This run uses the ASAP7 PDK with modified .lib files. The gates' delay, capacitance and power values were changed, so the results differ from those of the original ASAP7. The other PDK files (.lef, .gds, wire RC) are unchanged.

**config.mk**
```make
export PLATFORM = asap7
export DESIGN_NAME = approx_err_monitor_flat
export DESIGN_NICKNAME = d
export VERILOG_FILES = /design/src/rtl/approx_err_monitor_if.sv /design/src/rtl/approx_err_monitor.sv /design/src/flat_wrapper.sv
export SDC_FILE = /design/constraint.sdc
export NUM_CORES = 1
export LEC_CHECK = 0
export BC_NLDM_LIB_FILES = /design/modified/asap7sc7p5t_AO_RVT_FF_nldm_211120.lib /design/modified/asap7sc7p5t_INVBUF_RVT_FF_nldm_220122.lib /design/modified/asap7sc7p5t_OA_RVT_FF_nldm_211120.lib /design/modified/asap7sc7p5t_SIMPLE_RVT_FF_nldm_211120.lib /design/modified/asap7sc7p5t_SEQ_RVT_FF_nldm_220123.lib
export BUFFER_PORTS_ARGS = -buffer_cell BUFx2_ASAP7_75t_R
export CORE_MARGIN = 1
export CORE_UTILIZATION = 40
export CORNER = BC
export DETAILED_ROUTE_END_ITERATION = 8
export PLACE_DENSITY = 0.62
export SLEW_MARGIN = 5
export SYNTH_ARGS = -nofsm -noshare
export SYNTH_HDL_FRONTEND = slang
export SYNTH_SLANG_ARGS = --single-unit
```
**constraint.sdc**
```tcl
# times in ps, capacitances in fF
create_clock -name clk -period 330 [get_ports clk]
set_clock_uncertainty 20 [all_clocks]
set_input_delay 16.5 -clock clk [delete_from_list [all_inputs] [get_ports clk]]
set_output_delay 16.5 -clock clk [all_outputs]
set_load 2 [all_outputs]
```
**src/rtl/approx_err_monitor_if.sv**
```systemverilog
// Sample/control bundle between the approximate-arithmetic partition and approx_err_monitor.
// A sample transfers on a rising clk edge where in_valid && in_ready; in_ready depends only on monitor state, never on in_valid.
interface approx_err_monitor_if #(
  parameter int OUT_W = 6,
  parameter int CNT_W = 16
);
  logic             start;
  logic [CNT_W-1:0] num_samples;
  logic             in_valid;
  logic             in_ready;
  logic [OUT_W-1:0] exact;
  logic [OUT_W-1:0] approx;

  modport master (output start, num_samples, in_valid, exact, approx, input in_ready);
  modport slave  (input start, num_samples, in_valid, exact, approx, output in_ready);
endinterface

```
**src/rtl/approx_err_monitor.sv**
```systemverilog
// Windowed Hamming-distance error monitor for exact vs approximate output vectors.
// Optional absolute-error accumulation is enabled by defining APPROX_ERR_MONITOR_ABS_ERR_EN.
module approx_err_monitor #(
  parameter int OUT_W = 6,
  parameter int CNT_W = 16,
  parameter int ACC_W = 24,
  parameter int HD_W  = $clog2(OUT_W + 1)
) (
  input  logic                 clk,
  input  logic                 rst,
  approx_err_monitor_if.slave  bus,
  output logic                 busy,
  output logic                 done,
  output logic [ACC_W-1:0]     hd_sum,
  output logic [CNT_W-1:0]     err_count,
  output logic [HD_W-1:0]      max_hd,
  output logic [CNT_W-1:0]     sample_count,
  output logic [1:0]           state
`ifdef APPROX_ERR_MONITOR_ABS_ERR_EN
  ,
  output logic [ACC_W:0]       aed_sum,
  output logic [OUT_W-1:0]     max_aed
`endif
);

  localparam logic [1:0] IDLE  = 2'd0;
  localparam logic [1:0] RUN   = 2'd1;
  localparam logic [1:0] DRAIN = 2'd2;
  localparam logic [1:0] DONE  = 2'd3;

  logic [CNT_W-1:0] n_lat;
  logic             s1_valid;
  logic             s2_valid;
  logic [OUT_W-1:0] s1_diff;
  logic [HD_W-1:0]  s1_pop;
  logic [HD_W-1:0]  s2_hd;
  logic             accept;
  logic             start_ok;
  logic [ACC_W:0]   hd_sum_wide;

  assign bus.in_ready = (state == RUN) && (sample_count < n_lat);
  assign accept       = bus.in_valid && bus.in_ready;
  assign start_ok     = bus.start && ((state == IDLE) || (state == DONE));
  assign busy         = (state == RUN) || (state == DRAIN);
  assign done         = (state == DONE);
  assign hd_sum_wide  = {1'b0, hd_sum} + (ACC_W+1)'(s2_hd);

  always_comb begin
    s1_pop = '0;
    for (int i = 0; i < OUT_W; i++) begin
      s1_pop = s1_pop + HD_W'(s1_diff[i]);
    end
  end

  always_ff @(posedge clk) begin
    if (rst) begin
      state        <= IDLE;
      n_lat        <= '0;
      s1_valid     <= 1'b0;
      s2_valid     <= 1'b0;
      s1_diff      <= '0;
      s2_hd        <= '0;
      hd_sum       <= '0;
      err_count    <= '0;
      max_hd       <= '0;
      sample_count <= '0;
    end else begin
      s1_valid <= accept;
      s2_valid <= s1_valid;
      if (accept) s1_diff <= bus.exact ^ bus.approx;
      if (s1_valid) s2_hd <= s1_pop;

      // Pipeline is always empty when a start is honoured, so clear never races an accumulate.
      if (start_ok) begin
        hd_sum       <= '0;
        err_count    <= '0;
        max_hd       <= '0;
        sample_count <= '0;
      end else begin
        if (accept) sample_count <= sample_count + CNT_W'(1);
        if (s2_valid) begin
          hd_sum <= hd_sum_wide[ACC_W] ? {ACC_W{1'b1}} : hd_sum_wide[ACC_W-1:0];
          if (s2_hd != '0) err_count <= err_count + CNT_W'(1);
          if (s2_hd > max_hd) max_hd <= s2_hd;
        end
      end

      case (state)
        IDLE, DONE: begin
          if (start_ok) begin
            n_lat <= bus.num_samples;
            state <= (bus.num_samples == '0) ? DRAIN : RUN;
          end else begin
            state <= IDLE;
          end
        end
        RUN: begin
          if (accept && (sample_count + CNT_W'(1) == n_lat)) state <= DRAIN;
        end
        DRAIN: begin
          if (!s1_valid && !s2_valid) state <= DONE;
        end
        default: state <= IDLE;
      endcase
    end
  end

`ifdef APPROX_ERR_MONITOR_ABS_ERR_EN
  logic [OUT_W-1:0] s1_aed;
  logic [OUT_W-1:0] s2_aed;
  logic [ACC_W+1:0] aed_sum_wide;

  assign aed_sum_wide = {1'b0, aed_sum} + (ACC_W+2)'(s2_aed);

  always_ff @(posedge clk) begin
    if (rst) begin
      s1_aed  <= '0;
      s2_aed  <= '0;
      aed_sum <= '0;
      max_aed <= '0;
    end else begin
      if (accept) begin
        s1_aed <= (bus.exact >= bus.approx) ? (bus.exact - bus.approx) : (bus.approx - bus.exact);
      end
      if (s1_valid) s2_aed <= s1_aed;
      if (start_ok) begin
        aed_sum <= '0;
        max_aed <= '0;
      end else if (s2_valid) begin
        aed_sum <= aed_sum_wide[ACC_W+1] ? {(ACC_W+1){1'b1}} : aed_sum_wide[ACC_W:0];
        if (s2_aed > max_aed) max_aed <= s2_aed;
      end
    end
  end
`endif

endmodule

```
**src/flat_wrapper.sv**
```systemverilog
// flat-port wrapper written by rule: the top's interface ports become plain ports
module approx_err_monitor_flat 
#(
  parameter int OUT_W = 6,
  parameter int CNT_W = 16,
  parameter int ACC_W = 24,
  parameter int HD_W  = $clog2(OUT_W + 1)
)
  (clk, rst, busy, done, hd_sum, err_count, max_hd, sample_count, state, bus_start, bus_num_samples, bus_in_valid, bus_exact, bus_approx, bus_in_ready);
  approx_err_monitor_if #(.OUT_W(OUT_W), .CNT_W(CNT_W)) bus_i ();
  input  logic clk;
  input  logic rst;
  output logic busy;
  output logic done;
  output logic [ACC_W-1:0] hd_sum;
  output logic [CNT_W-1:0] err_count;
  output logic [HD_W-1:0] max_hd;
  output logic [CNT_W-1:0] sample_count;
  output logic [1:0] state;
  input wire logic [$bits(bus_i.start)-1:0] bus_start;
  input wire logic [$bits(bus_i.num_samples)-1:0] bus_num_samples;
  input wire logic [$bits(bus_i.in_valid)-1:0] bus_in_valid;
  input wire logic [$bits(bus_i.exact)-1:0] bus_exact;
  input wire logic [$bits(bus_i.approx)-1:0] bus_approx;
  output wire logic [$bits(bus_i.in_ready)-1:0] bus_in_ready;
  assign bus_i.start = bus_start;
  assign bus_i.num_samples = bus_num_samples;
  assign bus_i.in_valid = bus_in_valid;
  assign bus_i.exact = bus_exact;
  assign bus_i.approx = bus_approx;
  assign bus_in_ready = bus_i.in_ready;
  approx_err_monitor #(.OUT_W(OUT_W), .CNT_W(CNT_W), .ACC_W(ACC_W), .HD_W(HD_W)) u_core (.clk(clk), .rst(rst), .bus(bus_i), .busy(busy), .done(done), .hd_sum(hd_sum), .err_count(err_count), .max_hd(max_hd), .sample_count(sample_count), .state(state));
endmodule
```
**asap7_excerpts/config.mk**
```make
# From asap7/config.mk (excerpt)
# The design's config.mk overrides what is set with ?=.
export DONT_USE_CELLS          = *x1p*_ASAP7* *xp*_ASAP7*
export DONT_USE_CELLS          += SDF* ICG*
export PLACE_DENSITY ?= 0.60
export MIN_ROUTING_LAYER       ?= M2
export MIN_CLK_ROUTING_LAYER   ?= M4
export MAX_ROUTING_LAYER       ?= M7
```
**asap7_excerpts/tech.lef**
```lef
# From asap7/lef/asap7_tech_1x_201209.lef (excerpt)
LAYER M2
  TYPE ROUTING ;
  DIRECTION HORIZONTAL ;
  WIDTH 0.018 ;
  PITCH 0.045 0.036 ;
END M2
LAYER M3
  TYPE ROUTING ;
  DIRECTION VERTICAL ;
  PITCH 0.036 ;
  WIDTH 0.018 ;
END M3
LAYER M4
  TYPE ROUTING ;
  DIRECTION HORIZONTAL ;
  PITCH 0.048 ;
  WIDTH 0.024 ;
END M4
LAYER M5
  TYPE ROUTING ;
  DIRECTION VERTICAL ;
  PITCH 0.048 ;
  WIDTH 0.024 ;
END M5
LAYER M6
  TYPE ROUTING ;
  DIRECTION HORIZONTAL ;
  PITCH 0.064 ;
  WIDTH 0.032 ;
END M6
LAYER M7
  TYPE ROUTING ;
  DIRECTION VERTICAL ;
  PITCH 0.064 ;
  WIDTH 0.032 ;
  TYPE ROUTING ;
  DIRECTION VERTICAL ;
END M7
# From asap7/lef/asap7sc7p5t_28_R_1x_220121a.lef (excerpt)
SITE asap7sc7p5t
  CLASS CORE ;
  SIZE 0.054 BY 0.270 ;
END asap7sc7p5t
```
**asap7_excerpts/setRC.tcl**
```tcl
# From asap7/setRC.tcl (excerpt)
# kohm/um and fF/um, for estimates until the routed wires are extracted.
set_layer_rc -layer M2 -resistance 4.62311E-02 -capacitance 1.84542E-01
set_layer_rc -layer M3 -resistance 3.63251E-02 -capacitance 1.53955E-01
set_layer_rc -layer M4 -resistance 2.03083E-02 -capacitance 1.89434E-01
set_layer_rc -layer M5 -resistance 1.93005E-02 -capacitance 1.71593E-01
set_layer_rc -layer M6 -resistance 1.18619E-02 -capacitance 1.76146E-01
set_layer_rc -layer M7 -resistance 1.25311E-02 -capacitance 1.47030E-01
set_wire_rc -signal -resistance 3.23151E-02 -capacitance 1.73323E-01
set_wire_rc -clock -resistance 5.13971E-02 -capacitance 1.44549E-01
```
**asap7_excerpts/modified/cells.lib**
```liberty
/* Modified .lib (not the original ASAP7 values) */
/* An excerpt, not the whole library; the values are the modified ones that the flow read. It holds,
   for a selection of cell families, the type with the most instances after synthesis of the first
   run. Some cells of the worst setup path after layout of the first run are included. Some of that
   path's arcs have their delay table, with only the index points near the path's slews and loads.
   Of an arc's conditions, only those that set its delay on the path are kept. The other tables are
   samples, cut to their first index points. All files have the units and conditions of the first.
   Other cells, attributes and tables are omitted. */
/* /design/modified/asap7sc7p5t_AO_RVT_FF_nldm_211120.lib (modified) */
library (asap7sc7p5t_AO_RVT_FF_nldm_211120) {
  delay_model : table_lookup;
  capacitive_load_unit (1,ff);
  leakage_power_unit : "1pW";
  time_unit : "1ps";
  voltage_unit : "1V";
  nom_voltage : 0.77;
  lu_table_template (delay_template_7x7_x1) {
    variable_1 : input_net_transition;
    variable_2 : total_output_net_capacitance;
  }
  cell (AO21x1_ASAP7_75t_R) {
    area : 0.08748;
    leakage_power () {
      value : 53.3098;
    }
    pin (Y) {
      direction : output;
      function : "(A1 * A2) + (B)";
    }
    pin (A1) {
      direction : input;
      capacitance : 0.78121;
    }
    pin (A2) {
      direction : input;
      capacitance : 0.799058;
    }
    pin (B) {
      direction : input;
      capacitance : 0.799423;
    }
  }
  cell (AO31x2_ASAP7_75t_R) {
    area : 0.23328;
    pin (Y) {
      direction : output;
      function : "(A1 * A2 * A3) + (B)";
      timing () {
        related_pin : "A3";
        timing_sense : positive_unate;
        timing_type : combinational;
        cell_fall (delay_template_7x7_x1) {
          index_1 ("10, 20, 40, 80");
          index_2 ("2.88, 5.76");
          values ( \
            "10.1221, 12.2239", \
            "11.3398, 13.4424", \
            "13.2267, 15.3535", \
            "15.934, 18.1487" \
          );
        }
      }
    }
    pin (A1) {
      direction : input;
      capacitance : 1.55813;
    }
    pin (A2) {
      direction : input;
      capacitance : 1.45866;
    }
    pin (A3) {
      direction : input;
      capacitance : 1.44598;
    }
    pin (B) {
      direction : input;
      capacitance : 1.25492;
    }
  }
}
/* /design/modified/asap7sc7p5t_INVBUF_RVT_FF_nldm_220122.lib (modified) */
library (asap7sc7p5t_INVBUF_RVT_FF_nldm_211120) {
  lu_table_template (delay_template_7x7_x1) {
    variable_1 : input_net_transition;
    variable_2 : total_output_net_capacitance;
  }
  cell (BUFx2_ASAP7_75t_R) {
    area : 0.0729;
    leakage_power () {
      value : 51.3174;
    }
    pin (Y) {
      direction : output;
      function : "A";
      timing () {
        related_pin : "A";
        timing_sense : positive_unate;
        timing_type : combinational;
        cell_rise (delay_template_7x7_x1) {
          index_1 ("5, 10");
          index_2 ("1.44, 2.88");
          values ( \
            "8.08479, 9.54185", \
            "9.05625, 10.5096" \
          );
        }
      }
    }
    pin (A) {
      direction : input;
      capacitance : 0.565501;
    }
  }
  cell (INVx1_ASAP7_75t_R) {
    area : 0.04374;
    leakage_power () {
      value : 28.3761;
    }
    pin (Y) {
      direction : output;
      function : "!A";
      timing () {
        related_pin : "A";
        timing_sense : negative_unate;
        timing_type : combinational;
        cell_rise (delay_template_7x7_x1) {
          index_1 ("5, 10");
          index_2 ("0.72, 1.44");
          values ( \
            "3.60364, 4.97388", \
            "4.62915, 6.14069" \
          );
        }
      }
    }
    pin (A) {
      direction : input;
      capacitance : 0.690553;
    }
  }
}
/* /design/modified/asap7sc7p5t_OA_RVT_FF_nldm_211120.lib (modified) */
library (asap7sc7p5t_OA_RVT_FF_nldm_211120) {
  lu_table_template (delay_template_7x7_x1) {
    variable_1 : input_net_transition;
    variable_2 : total_output_net_capacitance;
  }
  power_lut_template (power_template_7x7_x1) {
    variable_1 : input_transition_time;
    variable_2 : total_output_net_capacitance;
  }
  cell (OA211x2_ASAP7_75t_R) {
    area : 0.11664;
    leakage_power () {
      value : 60.4285;
    }
    pin (Y) {
      direction : output;
      function : "(A1 * B * C) + (A2 * B * C)";
      timing () {
        related_pin : "A1";
        timing_sense : positive_unate;
        timing_type : combinational;
        cell_rise (delay_template_7x7_x1) {
          index_1 ("5, 10");
          index_2 ("1.44, 2.88");
          values ( \
            "9.87309, 11.3442", \
            "10.5971, 12.0194" \
          );
        }
      }
      internal_power () {
        related_pin : "C";
        when : "(!A1 * A2 * B)";
        rise_power (power_template_7x7_x1) {
          index_1 ("5, 10");
          index_2 ("1.44, 2.88");
          values ( \
            "0.186241, 0.191109", \
            "0.184514, 0.189217" \
          );
        }
      }
    }
    pin (A1) {
      direction : input;
      capacitance : 0.530343;
    }
    pin (A2) {
      direction : input;
      capacitance : 0.559011;
    }
    pin (B) {
      direction : input;
      capacitance : 0.428277;
    }
    pin (C) {
      direction : input;
      capacitance : 0.438316;
    }
  }
}
/* /design/modified/asap7sc7p5t_SIMPLE_RVT_FF_nldm_211120.lib (modified) */
library (asap7sc7p5t_SIMPLE_RVT_FF_nldm_250407) {
  lu_table_template (delay_template_7x7) {
    variable_1 : input_net_transition;
    variable_2 : total_output_net_capacitance;
  }
  power_lut_template (power_template_7x7) {
    variable_1 : input_transition_time;
    variable_2 : total_output_net_capacitance;
  }
  cell (AND2x2_ASAP7_75t_R) {
    area : 0.08748;
    pin (Y) {
      direction : output;
      function : "(A * B)";
      timing () {
        related_pin : "B";
        timing_sense : positive_unate;
        timing_type : combinational;
        cell_fall (delay_template_7x7) {
          index_1 ("5, 10");
          index_2 ("1.44, 2.88");
          values ( \
            "8.77552, 10.1887", \
            "9.81005, 11.2234" \
          );
        }
      }
    }
    pin (A) {
      direction : input;
      capacitance : 0.63339;
    }
    pin (B) {
      direction : input;
      capacitance : 0.646252;
    }
  }
  cell (AND3x1_ASAP7_75t_R) {
    area : 0.08748;
    cell_leakage_power : 38.0446;
    leakage_power () {
      value : 38.0446;
    }
    pin (Y) {
      direction : output;
      function : "(A * B * C)";
    }
    pin (A) {
      direction : input;
      capacitance : 0.731721;
    }
    pin (B) {
      direction : input;
      capacitance : 0.685941;
    }
    pin (C) {
      direction : input;
      capacitance : 0.722867;
    }
  }
  cell (MAJx2_ASAP7_75t_R) {
    area : 0.13122;
    cell_leakage_power : 64.8677;
    leakage_power () {
      value : 64.8677;
    }
    pin (Y) {
      direction : output;
      function : "(A * B) + (A * C) + (B * C)";
      timing () {
        related_pin : "A";
        timing_sense : positive_unate;
        timing_type : combinational;
        cell_rise (delay_template_7x7) {
          index_1 ("5, 10, 20");
          index_2 ("1.44, 2.88, 5.76");
          values ( \
            "11.2197, 12.9555, 15.925", \
            "12.1948, 13.928, 16.8902", \
            "14.1237, 15.8517, 18.8071" \
          );
        }
      }
    }
    pin (A) {
      direction : input;
      capacitance : 0.561076;
    }
    pin (B) {
      direction : input;
      capacitance : 1.06309;
    }
    pin (C) {
      direction : input;
      capacitance : 0.915501;
    }
  }
  cell (NAND2x1_ASAP7_75t_R) {
    area : 0.08748;
    cell_leakage_power : 35.7812;
    leakage_power () {
      value : 35.7812;
    }
    pin (Y) {
      direction : output;
      function : "(!A) + (!B)";
      timing () {
        related_pin : "A";
        timing_sense : negative_unate;
        timing_type : combinational;
        cell_rise (delay_template_7x7) {
          index_1 ("5, 10");
          index_2 ("0.72, 1.44, 2.88");
          values ( \
            "4.80806, 6.04946, 8.46257", \
            "5.82427, 7.07308, 9.50262" \
          );
        }
      }
    }
    pin (A) {
      direction : input;
      capacitance : 1.25162;
    }
    pin (B) {
      direction : input;
      capacitance : 1.25344;
    }
  }
  cell (NOR2x1_ASAP7_75t_R) {
    area : 0.08748;
    cell_leakage_power : 31.6523;
    leakage_power () {
      value : 31.6523;
    }
    pin (Y) {
      direction : output;
      function : "(!A * !B)";
      timing () {
        related_pin : "A";
        timing_sense : negative_unate;
        timing_type : combinational;
        cell_rise (delay_template_7x7) {
          index_1 ("5, 10");
          index_2 ("0.72, 1.44");
          values ( \
            "4.94239, 6.31843", \
            "5.83015, 7.25011" \
          );
        }
      }
    }
    pin (A) {
      direction : input;
      capacitance : 1.29643;
    }
    pin (B) {
      direction : input;
      capacitance : 1.31399;
    }
  }
  cell (OR3x1_ASAP7_75t_R) {
    area : 0.08748;
    cell_leakage_power : 43.684;
    leakage_power () {
      value : 43.684;
    }
    pin (Y) {
      direction : output;
      function : "(A) + (B) + (C)";
    }
    pin (A) {
      direction : input;
      capacitance : 0.555641;
    }
    pin (B) {
      direction : input;
      capacitance : 0.521209;
    }
    pin (C) {
      direction : input;
      capacitance : 0.549328;
    }
  }
  cell (OR5x1_ASAP7_75t_R) {
    area : 0.11664;
    pin (Y) {
      direction : output;
      function : "(A) + (B) + (C) + (D) + (E)";
      timing () {
        related_pin : "E";
        timing_sense : positive_unate;
        timing_type : combinational;
        cell_fall (delay_template_7x7) {
          index_1 ("10, 20, 40");
          index_2 ("2.88, 5.76");
          values ( \
            "36.6062, 44.2513", \
            "37.911, 45.5446", \
            "40.069, 47.7311" \
          );
        }
      }
    }
    pin (A) {
      direction : input;
      capacitance : 0.482239;
    }
    pin (B) {
      direction : input;
      capacitance : 0.444106;
    }
    pin (C) {
      direction : input;
      capacitance : 0.442403;
    }
    pin (D) {
      direction : input;
      capacitance : 0.442748;
    }
    pin (E) {
      direction : input;
      capacitance : 0.477402;
    }
  }
  cell (XNOR2x1_ASAP7_75t_R) {
    area : 0.17496;
    pin (Y) {
      direction : output;
      function : "(A * B) + (!A * !B)";
      timing () {
        related_pin : "B";
        timing_sense : positive_unate;
        timing_type : combinational;
        when : "A";
        cell_fall (delay_template_7x7) {
          index_1 ("10, 20");
          index_2 ("0.72, 1.44");
          values ( \
            "14.1874, 15.8864", \
            "17.095, 18.7937" \
          );
        }
      }
    }
    pin (A) {
      direction : input;
      capacitance : 1.76528;
    }
    pin (B) {
      direction : input;
      capacitance : 1.7842;
    }
  }
  cell (XNOR2x2_ASAP7_75t_R) {
    area : 0.16038;
    cell_leakage_power : 69.4643;
    leakage_power () {
      value : 69.4643;
    }
    pin (Y) {
      direction : output;
      function : "(A * B) + (!A * !B)";
      internal_power () {
        related_pin : "B";
        rise_power (power_template_7x7) {
          index_1 ("5, 10");
          index_2 ("1.44, 2.88, 5.76");
          values ( \
            "1.28126, 1.30148, 1.31864", \
            "1.26902, 1.28803, 1.30624" \
          );
        }
      }
    }
    pin (A) {
      direction : input;
      capacitance : 1.13635;
    }
    pin (B) {
      direction : input;
      capacitance : 1.06506;
    }
  }
}
/* /design/modified/asap7sc7p5t_SEQ_RVT_FF_nldm_220123.lib (modified) */
library (asap7sc7p5t_SEQ_RVT_FF_nldm_220123) {
  lu_table_template (delay_template_7x7) {
    variable_1 : input_net_transition;
    variable_2 : total_output_net_capacitance;
  }
  power_lut_template (passive_power_template_7x1) {
    variable_1 : input_transition_time;
  }
  cell (DFFHQNx1_ASAP7_75t_R) {
    area : 0.2916;
    leakage_power () {
      value : 94.9397;
    }
    pin (QN) {
      direction : output;
      function : "IQN";
      timing () {
        related_pin : "CLK";
        timing_sense : non_unate;
        timing_type : rising_edge;
        cell_fall (delay_template_7x7) {
          index_1 ("10, 20, 40");
          index_2 ("2.88, 5.76, 11.52, 23.04");
          values ( \
            "32.7522, 39.485, 50.7048, 71.4329", \
            "34.8117, 41.5468, 52.7896, 73.4955", \
            "37.7908, 44.5257, 55.7607, 76.4765" \
          );
        }
      }
    }
    pin (CLK) {
      direction : input;
      capacitance : 0.459369;
      internal_power () {
        when : "(!D * !QN)";
        fall_power (passive_power_template_7x1) {
          index_1 ("5, 10, 20");
          values ( \
            "0.664244, 0.658882, 0.65411" \
          );
        }
      }
    }
    pin (D) {
      direction : input;
      capacitance : 0.546788;
    }
    ff (IQN,IQNN) {
      clocked_on : "CLK";
      next_state : "!D";
    }
  }
}
```
# results with the modified .lib
# After elaboration in Yosys (flattened, before gate mapping)
# Index checks and enable logic that the tools add are counted.
[op_classes]
addsub = 8
magnitude_cmp = 2
eq_ne = 6
muxes = 6
bitwise_logic = 1
reduce_logical = 18
[ops]
columns = ["operator", "count"]
rows = [
  ["$add A16 B1 Y16 const B", 2],
  ["$add A24 B3 Y25", 1],
  ["$mux W24", 1],
  ["$eq A16 B16 Y1", 1],
  ["$logic_not A16 Y1", 1],
  ["$lt A16 B16 Y1", 1],
  ["$add A3 B1 Y3", 4],
  ["$mux W2", 4],
  ["$reduce_and A2 Y1", 4],
  ["$pmux W2 S3", 1],
  ["$xor A6 B6 Y6", 1],
  ["$logic_and A1 B1 Y1", 5],
  ["$eq A2 B2 Y1 const B", 2],
  ["$ne A2 B2 Y1 const B", 2],
  ["$reduce_or A2 Y1", 2],
  ["$gt A3 B3 Y1", 1],
  ["$reduce_bool A3 Y1", 1],
  ["$add A1 B1 Y2", 1],
  ["$eq A2 B1 Y1 const B", 1],
  ["$logic_not A1 Y1", 2],
  ["$logic_not A2 Y1", 1],
  ["$logic_or A1 B1 Y1", 2],
]
[word_totals]
reg_bits = 88
inputBits = 32
output_inout_bits = 64
word_cells = 51

# Depth between registers and ports, before layout
# Gate-level depths: netlist of the first run.
[depth]
depth_word = 6
ltp_mapped = 11
ltp_nobuf = 8

# Least setup slack after synthesis of the first run
# Ideal clock, no wire load.
[synth_timing]
path_type = "flip-flop to flip-flop"
from = "reg u_core.s2_hd[2]"
to = "reg u_core.err_count[15]"
setup_ps = 11.2
arrival_ps = 227.1
t_required_ps = 298.8
path_slack_ps = 71.7
stages_incl_launch_ff = 10
path_buffers = 1
period_less_slack_ps = 258.3
cell_sequence = "DFFHQNx1 BUFx6f AO31x2 OR4x2 OR5x1 OR4x2 OR4x2 OR3x2 XNOR2x1 AND2x2"
[synth_between]
elab_chain_cells = 2
[synth_lines]
columns = ["element", "line", "text"]
rows = [
  ["start: declaration", "approx_err_monitor.sv:36", "logic [HD_W-1:0] s2_hd;"],
  ["start signal: assignment", "approx_err_monitor.sv:71", "if (s1_valid) s2_hd <= s1_pop;"],
  ["$reduce_bool A3 Y1", "approx_err_monitor.sv:83", "if (s2_hd != '0) err_count <= err_count + CNT_W'(1);"],
  ["$reduce_and A2 Y1 (no line)", "n/a", ""],
  ["end signal: assignment", "approx_err_monitor.sv:83", ""],
  ["end: declaration", "approx_err_monitor.sv:15", "output logic [CNT_W-1:0] err_count,"],
]
# No other way between the ends.
# A chain may end at the register's enable or synchronous reset.

# Worst setup path in the final report of the first run
# Same ends and word-level chain as after synthesis.

# Cells and area after synthesis of the first run, for the excerpt's cell types
[synth_cells_by_type]
columns = ["cell_type", "count", "total_area_um2"]
rows = [
  ["INVx1", 90, 3.937],
  ["DFFHQNx1", 88, 25.661],
  ["OA211x2", 43, 5.016],
  ["XNOR2x2", 38, 6.094],
  ["NAND2x1", 37, 3.237],
  ["AO21x1", 32, 2.799],
  ["BUFx2", 27, 1.968],
  ["AND3x1", 23, 2.012],
  ["OR3x1", 18, 1.575],
  ["AND2x2", 14, 1.225],
  ["NOR2x1", 14, 1.225],
  ["MAJx2", 7, 0.919],
  ["OR5x1", 7, 0.816],
  ["AO31x2", 3, 0.700],
  ["XNOR2x1", 1, 0.175],
  ["types not in the excerpt (19)", 118, 13.778],
  ["all cells", 560, 71.136],
]

# Slew, load and delay along the final worst setup path of the first run
# Extracted parasitics: loads include the wires, and delays are computed at the effective capacitance, not at the whole load.
[layout_launch]
path_type = "flip-flop to flip-flop"
launch_clock_arrival_ps = 28.4
[layout_path_arcs]
columns = ["cell_type", "pins", "edges", "wire_delay_in_ps", "in_slew_ps", "load_fF", "arc_delay_ps"]
rows = [
  ["DFFHQNx1", "CLK->QN", "rise->fall", 0.0, 10.7, 6.51, 40.9],
  ["AO31x2", "A3->Y", "fall->fall", 0.4, 32.9, 3.50, 12.7],
  ["OR4x2", "D->Y", "fall->fall", 0.6, 7.4, 4.11, 33.6],
  ["OR5x1", "E->Y", "fall->fall", 0.4, 17.9, 3.25, 38.5],
  ["OR4x2", "D->Y", "fall->fall", 0.3, 22.7, 3.84, 35.2],
  ["OR4x2", "D->Y", "fall->fall", 0.3, 17.1, 3.54, 34.0],
  ["OR3x2", "C->Y", "fall->fall", 0.3, 16.2, 2.64, 25.8],
  ["XNOR2x1", "B->Y", "fall->fall", 0.2, 12.1, 0.74, 14.8],
  ["AND2x2", "B->Y", "fall->fall", 0.1, 8.8, 0.64, 8.8],
]
[layout_path_end]
arrival_ps = 275.4
t_required_ps = 335.4
path_slack_ps = 60.0

# results with the modified .lib
==> metrics.md, run 1 <==
| Metric | Value |
|---|---|
| Ys Warns | `1` |
| Total Wirelength | `1460 µm` |
| Worst-Skew Late Latency | `30 ps` |
| Seq/Total Area, Yosys | `0.361` |
| Distinct cells, synth | `34` |
| Reg2Reg Setup Slack | `60 ps` |
| Worst R2R Start | `u_core.s2_hd[2]` |
| Mean post-synth cell area | `0.127 µm²` |
| Most frequent cells in the layout | `BUFx2, INVx1, DFFHQNx1` |
| Final period util | `0.818` |
| Worst IR Drop VDD | `0.00297 V` |
| Inserted Diodes | `0` |
| CTS Buf Count | `9` |
| Post-CTS setup buffers | `0` |
| # DRC | `0` |
| Final Hold Fails | `0` |
| # resized after CTS | `0` |
| M2 Usage GRT | `0.173` |
| CTS sink count | `88` |
| Vias | `5412` |
| Total of max-cap violations | `0` |
| Die footprint | `235 µm²` |
| Setup WS pre-CTS | `59.2 ps` |
| Worst rel slew slack | `0.650` |
| M4 Track Usage GR | `0.0264` |
| Initial drt markers | `125` |
| Power per cell area | `12900 nW/µm²` |
| Most common cell after layout, fill and taps aside | `BUFx2` |
| Synth Instances | `560` |
| Total gr overflow | `0` |
| Average wire per standard cell | `1.75 µm` |
| Tot GR Track Use | `0.0778` |
| Vias in the first global route | `5153` |
| Final setup margin | `60.0 ps` |
| Worst Hold Path EP | `u_core.s1_diff[2]` |
| I/O Buffers | `95` |
| Worst r2r dst | `u_core.err_count[15]` |
| Final std cell area, no fill | `87.4 µm²` |
| Initial Util | `0.405` |
| Clock root cell | `BUFx4` |
| Achievable clock frequency | `3700 MHz` |
| Hold slack | `1.82 ps` |
| Die Wd | `15.3 µm` |
| Worst-path clk slew | `11 ps` |
| CTS Buffer Depth | `2` |
| Period minus WS final | `270 ps` |
| CTS tree | `built` |
| Worst R2R Path Depth | `8` |
| Cts hold-fix bufs | `91` |
| Crit-path max FO | `6` |
| H-tree depth | `3` |
| HPWL Detailed | `1060 µm` |
| Via density per instance | `6.50` |
| Die height | `15.3 µm` |
| Startpoint of the worst hold path | `bus_exact[2]` |
| Most Used Layer, Global Route | `M2` |
| # fillers | `907` |
| WHS Path Cells | `5` |
| Worst endpoint required time | `335 ps` |
| Final setup viols | `0` |
| Max Slew Vio Count | `0` |
| M3 Use GR | `0.156` |
| Leak pwr | `33.5 nW` |
| Crit Path Category | `reg2reg` |
| Nets | `767` |
| Share of cells above drive strength 1 | `0.487` |
| Routability cong. | `0.549` |
| Io pins | `96` |
| Post-route setup TNS | `0 ps` |
| Worst Max-Slew Pin Slew | `112 ps` |
| Area Overhead vs Synth | `22.9%` |
| Largest net degree at the start of global routing | `54` |
| Status | `finished, final reports clean` |
| Hold WC Path Type | `in2reg` |
| First-pass GRT wire length | `2350 µm` |
| Row count | `49` |
| FF+latch count, synth | `88` |
| RSZ-0062 raised after global routing | `false` |
| Worst EP arrival | `275 ps` |
| Synth Cell Area | `71.1 µm²` |
| Core area | `176 µm²` |
| Setup crit start kind | `flip-flop` |
| Post-Place Cell Area | `79.1 µm²` |
| Critical Path End Type | `flip-flop` |
| Syn nets | `595` |
| Detailed Routing Iterations Pass 1 | `4` |
| Routed Antenna Nets | `0` |
## cells in the mapped netlist
master,instances,area [µm²]
NOR2x1,14,1.22
BUFx2,27,1.97
OR4x2,3,0.350
OR4x1,15,1.53
OR5x1,7,0.816
XOR2x2,10,1.60
AND4x1,9,0.919
AND2x2,14,1.22
AOI22x1,1,0.146
AO221x1,1,0.146
OR3x4,3,0.394
AOI211x1,1,0.175
AO21x1,32,2.80
XNOR2x2,38,6.09
AOI21x1,8,0.933
OR3x1,18,1.57
AO22x1,5,0.656
AND5x1,1,0.117
DFFHQNx1,88,25.7
NAND2x1,37,3.24
OAI21x1,22,2.57
AND3x1,23,2.01
OR2x4,3,0.350
FAx1,3,0.612
MAJx2,7,0.919
OR2x2,13,1.14
AO31x2,3,0.700
NOR3x1,1,0.160
BUFx6f,1,0.146
OA21x2,17,1.74
OR3x2,1,0.102
OA211x2,43,5.02
XNOR2x1,1,0.175
INVx1,90,3.94
## layout make-up
cell class | instances | area [µm²] | share of cell area
inverter | 90 | 3.94 | 0.0450
tap | 98 | 2.86 | 0.0327
multi-input combinational | 354 | 39.4 | 0.451
clock buffer | 12 | 1.59 | 0.0182
sequential | 88 | 25.7 | 0.294
clock inverter | 2 | 0.131 | 0.00150
timing repair buffer | 189 | 13.8 | 0.158
## kinds of logic (layout without fill, tap and decap cells)
| kind of cell | count (synthesis) | count (layout) | share of synthesized area |
|---|---|---|---|
| simple gates | 162 | 162 | 0.213 |
| compound gates | 133 | 133 | 0.209 |
| buf+inv | 118 | 293 | 0.0851 |
| flops | 88 | 88 | 0.361 |
| xor+xnor | 49 | 49 | 0.111 |
| fa+ha+maj | 10 | 10 | 0.0215 |
## power by group
group / total [W] / switching [W] / internal, W
Sequential: 0.000465 / 0.0000426 / 0.000422
Clock: 0.000249 / 0.000126 / 0.000123
Combinational: 0.000418 / 0.000211 / 0.000207
## per-layer routing
metal,vias up,wire length (µm)
M5,0,45
M2,2853,579
M1,2219,-
M6,0,0
M3,283,701
M4,57,133
M7,-,0
## through the flow
step                std cells  total power (W)  utilization
finish                    833          0.00113        0.497
CTS                       833          0.00113        0.497
floorplan                 560         0.000800            -
global placement          728         0.000844        0.450
global route              833          0.00117        0.497
detailed placement        728         0.000847        0.450
## state kept, by name, summed over array words and instances (netlist names)
name,count
u_core.err_count,16
u_core.s2_valid,1
u_core.sample_count,16
u_core.max_hd,3
u_core.s2_hd,3
u_core.hd_sum,24
u_core.s1_diff,6
u_core.state,2
u_core.s1_valid,1
u_core.n_lat,16
## critical path, cell delays in order, from the launching register on
cell and delay (ps):
DFFHQNx1 41, AO31x2 13, OR4x2 34, OR5x1 38
OR4x2 35, OR4x2 34, OR3x2 26, XNOR2x1 15
AND2x2 9
## worst max-delay path by stage
stage	start	to	slack [ps]
after floorplan	u_core.s2_hd[2]	u_core.err_count[15]	72
after global placement	u_core.s2_hd[2]	u_core.err_count[15]	61
after detailed placement	u_core.s2_hd[2]	u_core.err_count[15]	59
after CTS	u_core.s2_hd[2]	u_core.err_count[15]	60
after global routing	u_core.s2_hd[2]	u_core.err_count[15]	55
final	u_core.s2_hd[2]	u_core.err_count[15]	60
Power figures use the tool's default switching activity.
==> run 2: changes to the inputs <==
- clock period: 330 -> 270 ps (I/O delays scaled with it)
# results with the modified .lib
==> run 2 against run 1 <==
Worst hold slack lost 0.47 ps. Largest cell class unchanged. Count of clock-buffer cells in the layout grew 1. Via count grew 1.0%. Critical endpoint unchanged. Routed wire length grew 2.5%. Global-route usage grew 0.21 points. Combinational power grew 26%. Critical path type unchanged.
==> metrics.md, run 2 (synthesized netlist as in run 1, its figures left out) <==
| Metric | Value |
|---|---|
| Combinational share of power | `0.372` |
| Final setup margin | `11.6 ps` |
| Die footprint | `235 µm²` |
| Final Hold Fails | `0` |
| # resized after CTS | `0` |
| Final period util | `0.957` |
| Achievable clock frequency | `3870 MHz` |
| M3 Routed Length | `697 µm` |
| Row count | `49` |
| # DRC | `0` |
| Final Core Density | `0.508` |
| Total of max-cap violations | `0` |
| WL M2 | `623 µm` |
| Critical Path End Type | `flip-flop` |
| Vias in the first global route | `5230` |
| Max Slew Vio Count | `0` |
| Total Wirelength | `1500 µm` |
| CTS sink count | `88` |
| Max reg flops | `24` |
| Worst IR Drop VDD | `0.00405 V` |
| Worst rel slew slack | `0.756` |
| Detailed Routing Iterations Pass 1 | `4` |
| Average wire per standard cell | `1.75 µm` |
| Crit Path Category | `reg2reg` |
| Power per cell area | `15800 nW/µm²` |
| Tot GR Track Use | `0.0799` |
| Most frequent cells in the layout | `BUFx2, INVx1, DFFHQNx1` |
| Vias | `5468` |
| Leak pwr | `34.8 nW` |
| Most common cell after layout, fill and taps aside | `BUFx2` |
| Hold slack | `1.35 ps` |
| Core area | `176 µm²` |
| Clock root cell | `BUFx4` |
| P_sw | `0.000474 W` |
| Biggest register | `u_core.hd_sum` |
| # fillers | `907` |
| Worst EP arrival | `264 ps` |
| Internal power | `0.000940 W` |
| Setup WS pre-CTS | `12.4 ps` |
| Worst path top cell family by delay | `simple AND/OR/NAND/NOR gates` |
| RSZ-0062 raised after global routing | `false` |
| Period minus WS final | `258 ps` |
| CTS Buf Count | `9` |
| I/O Buffers | `95` |
| Post-route setup TNS | `0 ps` |
| Largest net degree at the start of global routing | `41` |
| Worst-path clk slew | `13 ps` |
| Nets | `787` |
| Setup crit start kind | `flip-flop` |
| Area Overhead vs Synth | `25.4%` |
| Hold WC Path Type | `in2reg` |
| Seq pwr share | `0.400` |
| Routability cong. | `0.546` |
| Switching part of the total power | `0.335` |
| CTS tree | `built` |
| Worst path max stage delay | `37 ps` |
| Status | `finished, final reports clean` |
| Die Wd | `15.3 µm` |
| CP max stage cell | `OR5x1` |
| First-pass GRT wire length | `2430 µm` |
| Worst path cell trace | `AO31x2 > OR4x2 > OR5x1 > OR4x2 > OR4x2 > OR3x2 > XNOR2x1 > AND2x2` |
| HPWL Detailed | `1080 µm` |
| H-tree depth | `3` |
| Via density per instance | `6.40` |
| CTS Buffer Depth | `2` |
| Die height | `15.3 µm` |
| Routed Antenna Nets | `0` |
| Share of cells above drive strength 1 | `0.502` |
| Initial drt markers | `127` |
| Final setup viols | `0` |
| Worst endpoint required time | `275 ps` |
| CP Buf/Inv Count | `0` |
| Crit-path max FO | `5` |
| Worst Max-Slew Pin Slew | `78.1 ps` |
| Most used cell along the critical path | `OR4x2` |
| Total gr overflow | `0` |
| Initial Util | `0.405` |
| Io pins | `96` |
| Clk pwr share | `0.228` |
| M4 Routed Length | `120 µm` |
| Worst-Skew Late Latency | `30 ps` |
| Inserted Diodes | `0` |
## run 2: routing by layer
metal / vias to the layer above / share of wire / track usage
M7: - / 0 / 0
M6: 0 / 0 / 0
M5: 0 / 0.035 / 0.0276
M4: 56 / 0.080 / 0.0264
M3: 248 / 0.47 / 0.153
M2: 2903 / 0.42 / 0.183
M1: 2261 / - / -
## run 2: cell type report
type / count / area [µm²] / area share
inverters: 90 / 3.94 / 0.0441
well taps: 98 / 2.86 / 0.0320
clock inverters: 3 / 0.233 / 0.00261
multi-input cells: 354 / 39.4 / 0.442
clock buffers: 13 / 1.66 / 0.0186
flip-flops and latches: 88 / 25.7 / 0.288
repair buffers: 209 / 15.4 / 0.173
## run 2: power by group through the flow
stage               registers [W]  clock network, W  logic [W]
floorplan                0.000577                 0   0.000401
global placement         0.000579                 0   0.000461
detailed placement       0.000580                 0   0.000462
CTS                      0.000566          0.000326   0.000524
global route             0.000569          0.000342   0.000549
finish                   0.000566          0.000322   0.000525
## run 2: through the flow
| stage | std cells | area (µm²) | power [W] |
|---|---|---|---|
| floorplan | 560 | 71.1 | 0.000978 |
| global placement | 739 | 80.0 | 0.00104 |
| detailed placement | 739 | 80.0 | 0.00104 |
| CTS | 855 | 89.2 | 0.00142 |
| global route | 855 | 89.2 | 0.00146 |
| finish | 855 | 89.2 | 0.00141 |
## run 2: path summary, 6_finish.rpt
path	startpoint	end	slack [ps]	cells after the start
worst max-delay path	u_core.s2_hd[0]	u_core.err_count[15]	12	8
worst min-delay path	bus_num_samples[13]	u_core.n_lat[13]	1	6
worst max register to register	u_core.s2_hd[0]	u_core.err_count[15]	12	8
worst min register to register	u_core.sample_count[15]	u_core.sample_count[15]	10	1
## run 2: worst min-delay path: cells and delay by family
family	cells	cell delay (ps)
AOI/OAI and AO/OA	1	10
buffers and inverters	5	36
## run 2: timing repair
| action | in CTS | in global routing |
|---|---|---|
| hold endpoints to repair | 35 | 0 |
| hold buffers | 100 | 0 |
| setup buffers | 0 | 0 |
==> run 3: changes to the inputs <==
==> constraint.sdc (replaced) <==
# times in ps, capacitances in fF
create_clock -name clk -period 270 [get_ports clk]
set_clock_uncertainty 20 [all_clocks]
set_input_delay 40.5 -clock clk [delete_from_list [all_inputs] [get_ports clk]]
set_output_delay 40.5 -clock clk [all_outputs]
set_load 2 [all_outputs]
# results with the modified .lib
==> run 3 against run 2 <==
Worst hold slack got worse by 0.28 ps. Utilization fell by 3.8 points. Power down 8.2%. Maximum frequency increased by 0.72%. Combinational power decreased by 12%. First-iteration DRC count shrank 45%. Largest cell class unchanged. Highest routed layer unchanged.
==> metrics.md, run 3 (synthesized netlist as in run 1, its figures left out) <==
| Metric | Value |
|---|---|
| Worst path max stage delay | `38 ps` |
| Final Power | `0.00130 W` |
| Most common cell after layout, fill and taps aside | `BUFx2` |
| Die footprint | `235 µm²` |
| # fillers | `945` |
| Routed Antenna Nets | `0` |
| Post-CTS setup buffers | `0` |
| Startpoint of the worst hold path | `bus_num_samples[14]` |
| Worst-path clk slew | `12 ps` |
| Most used cell along the critical path | `OR4x2` |
| Worst EP arrival | `263 ps` |
| First-pass GRT wire length | `2220 µm` |
| Status | `finished, final reports clean` |
| Initial Util | `0.405` |
| Power per cell area | `15700 nW/µm²` |
| Final Core Density | `0.469` |
| Max reg flops | `24` |
| Vias in the first global route | `4794` |
| Nets | `700` |
| Register area | `25.7 µm²` |
| Detailed Routing Iterations Pass 1 | `3` |
| CP Buf/Inv Count | `0` |
| Worst setup path startpoint | `u_core.s2_hd[0]` |
| CTS sink count | `88` |
| Final setup viols | `0` |
| Post-Place Cell Area | `79.8 µm²` |
| Achievable clock frequency | `3900 MHz` |
| CTS Buf Count | `9` |
| RSZ-0062 raised after global routing | `false` |
| Worst path cell trace | `AO31x2 > OR4x2 > OR5x1 > OR4x2 > OR4x2 > OR3x2 > XNOR2x1 > AND2x2` |
| Worst Max-Slew Pin Slew | `130 ps` |
| Worst R2R Start | `u_core.s2_hd[0]` |
| Reg2Reg Setup Slack | `13 ps` |
| Period minus WS final | `257 ps` |
| Critical Path End Type | `flip-flop` |
| Total of max-cap violations | `0` |
| Worst endpoint required time | `276 ps` |
| Setup crit start kind | `flip-flop` |
| Crit Path Category | `reg2reg` |
| Die Wd | `15.3 µm` |
| Routability cong. | `0.545` |
| Tot GR Track Use | `0.0729` |
| Area occupied by multi-input gates | `39.4 µm²` |
| Post-route setup TNS | `0 ps` |
| Most frequent cells in the layout | `BUFx2, INVx1, DFFHQNx1` |
| H-tree depth | `3` |
| Final period util | `0.950` |
| Leak pwr | `32.1 nW` |
| Die height | `15.3 µm` |
| Clock root cell | `BUFx4` |
| Vias | `5097` |
| Row count | `49` |
| Hold WC Path Type | `in2reg` |
| I/O Buffers | `95` |
| Largest net degree at the start of global routing | `54` |
| Crit-path max FO | `5` |
| # DRC | `0` |
| Worst r2r dst | `u_core.err_count[15]` |
| Inserted Diodes | `0` |
| DP Cell Count | `736` |
| Worst path top cell family by delay | `simple AND/OR/NAND/NOR gates` |
| Final std cell area, no fill | `82.4 µm²` |
| Via density per instance | `6.64` |
| CTS Buffer Depth | `2` |
| Worst R2R Path Depth | `8` |
| Worst rel slew slack | `0.595` |
| Max Slew Vio Count | `0` |
| CTS tree | `built` |
| Worst-Skew Late Latency | `30 ps` |
| CP max stage cell | `OR5x1` |
| Total Wirelength | `1380 µm` |
| Io pins | `96` |
| Worst IR Drop VDD | `0.00360 V` |
| Final Hold Fails | `0` |
| Average wire per standard cell | `1.79 µm` |
| Final Non-Filler Cells | `768` |
| Area Overhead vs Synth | `15.9%` |
| WHS Path Cells | `2` |
| Initial drt markers | `70` |
| Worst Hold Path EP | `u_core.n_lat[14]` |
| HPWL Detailed | `1060 µm` |
| Biggest register | `u_core.hd_sum` |
| Core area | `176 µm²` |
| Share of cells above drive strength 1 | `0.437` |
| Total gr overflow | `0` |
run 3: cell count changes in the layout (fill, tap and decap cells not counted), sizes merged:
cell  delta
BUF     -87
run 3: what timing repair did:
action,4_1_cts,5_1_grt
hold endpoints to repair,17,0
hold buffers,16,0
gates resized for setup,0,0
run 3: per-stage QoR:
step                      worst slack, ps  hold slack (ps)
after floorplan                      11.7             8.45
after global placement               14.2             9.67
after detailed placement             12.8             9.70
after CTS                            13.0            0.110
after global routing                 9.47           0.0731
final                                13.4             1.07
run 3: worst reg2reg max path: stages, from the launching register on:
cell and delay, ps:
DFFHQNx1 36, AO31x2 11, OR4x2 30, OR5x1 38
OR4x2 35, OR4x2 34, OR3x2 26, XNOR2x1 15
AND2x2 9
run 3: routing by layer:
| layer | track usage | wire, µm |
|---|---|---|
| M2 | 0.173 | 595 |
| M3 | 0.133 | 613 |
| M4 | 0.0264 | 118 |
| M5 | 0.0247 | 49 |
| M6 | 0 | 0 |
| M7 | 0 | 0 |
run 3: worst max-delay path by stage:
stage / endpoint / cells past startpoint / slack (ps)
3_3_place_gp: u_core.err_count[15] / 8 / 14
3_5_place_dp: u_core.err_count[15] / 8 / 13
6_report: u_core.err_count[15] / 8 / 13
2_1_floorplan: u_core.err_count[15] / 9 / 12
5_1_grt: u_core.err_count[15] / 8 / 9
4_1_cts: u_core.err_count[15] / 8 / 13
run 3: layout make-up:
cell class,instances,share of cell area
Clock inverter,3,0.00248
Tap cell,98,0.0347
Timing Repair Buffer,122,0.110
Inverter,90,0.0477
Sequential cell,88,0.311
Clock buffer,13,0.0159
Multi-Input combinational cell,354,0.478
run 3: power by group:
part / switching [W] / total [W] / internal, W
Combinational: 0.000243 / 0.000460 / 0.000217
Clock: 0.000154 / 0.000271 / 0.000117
Sequential: 0.0000496 / 0.000566 / 0.000516
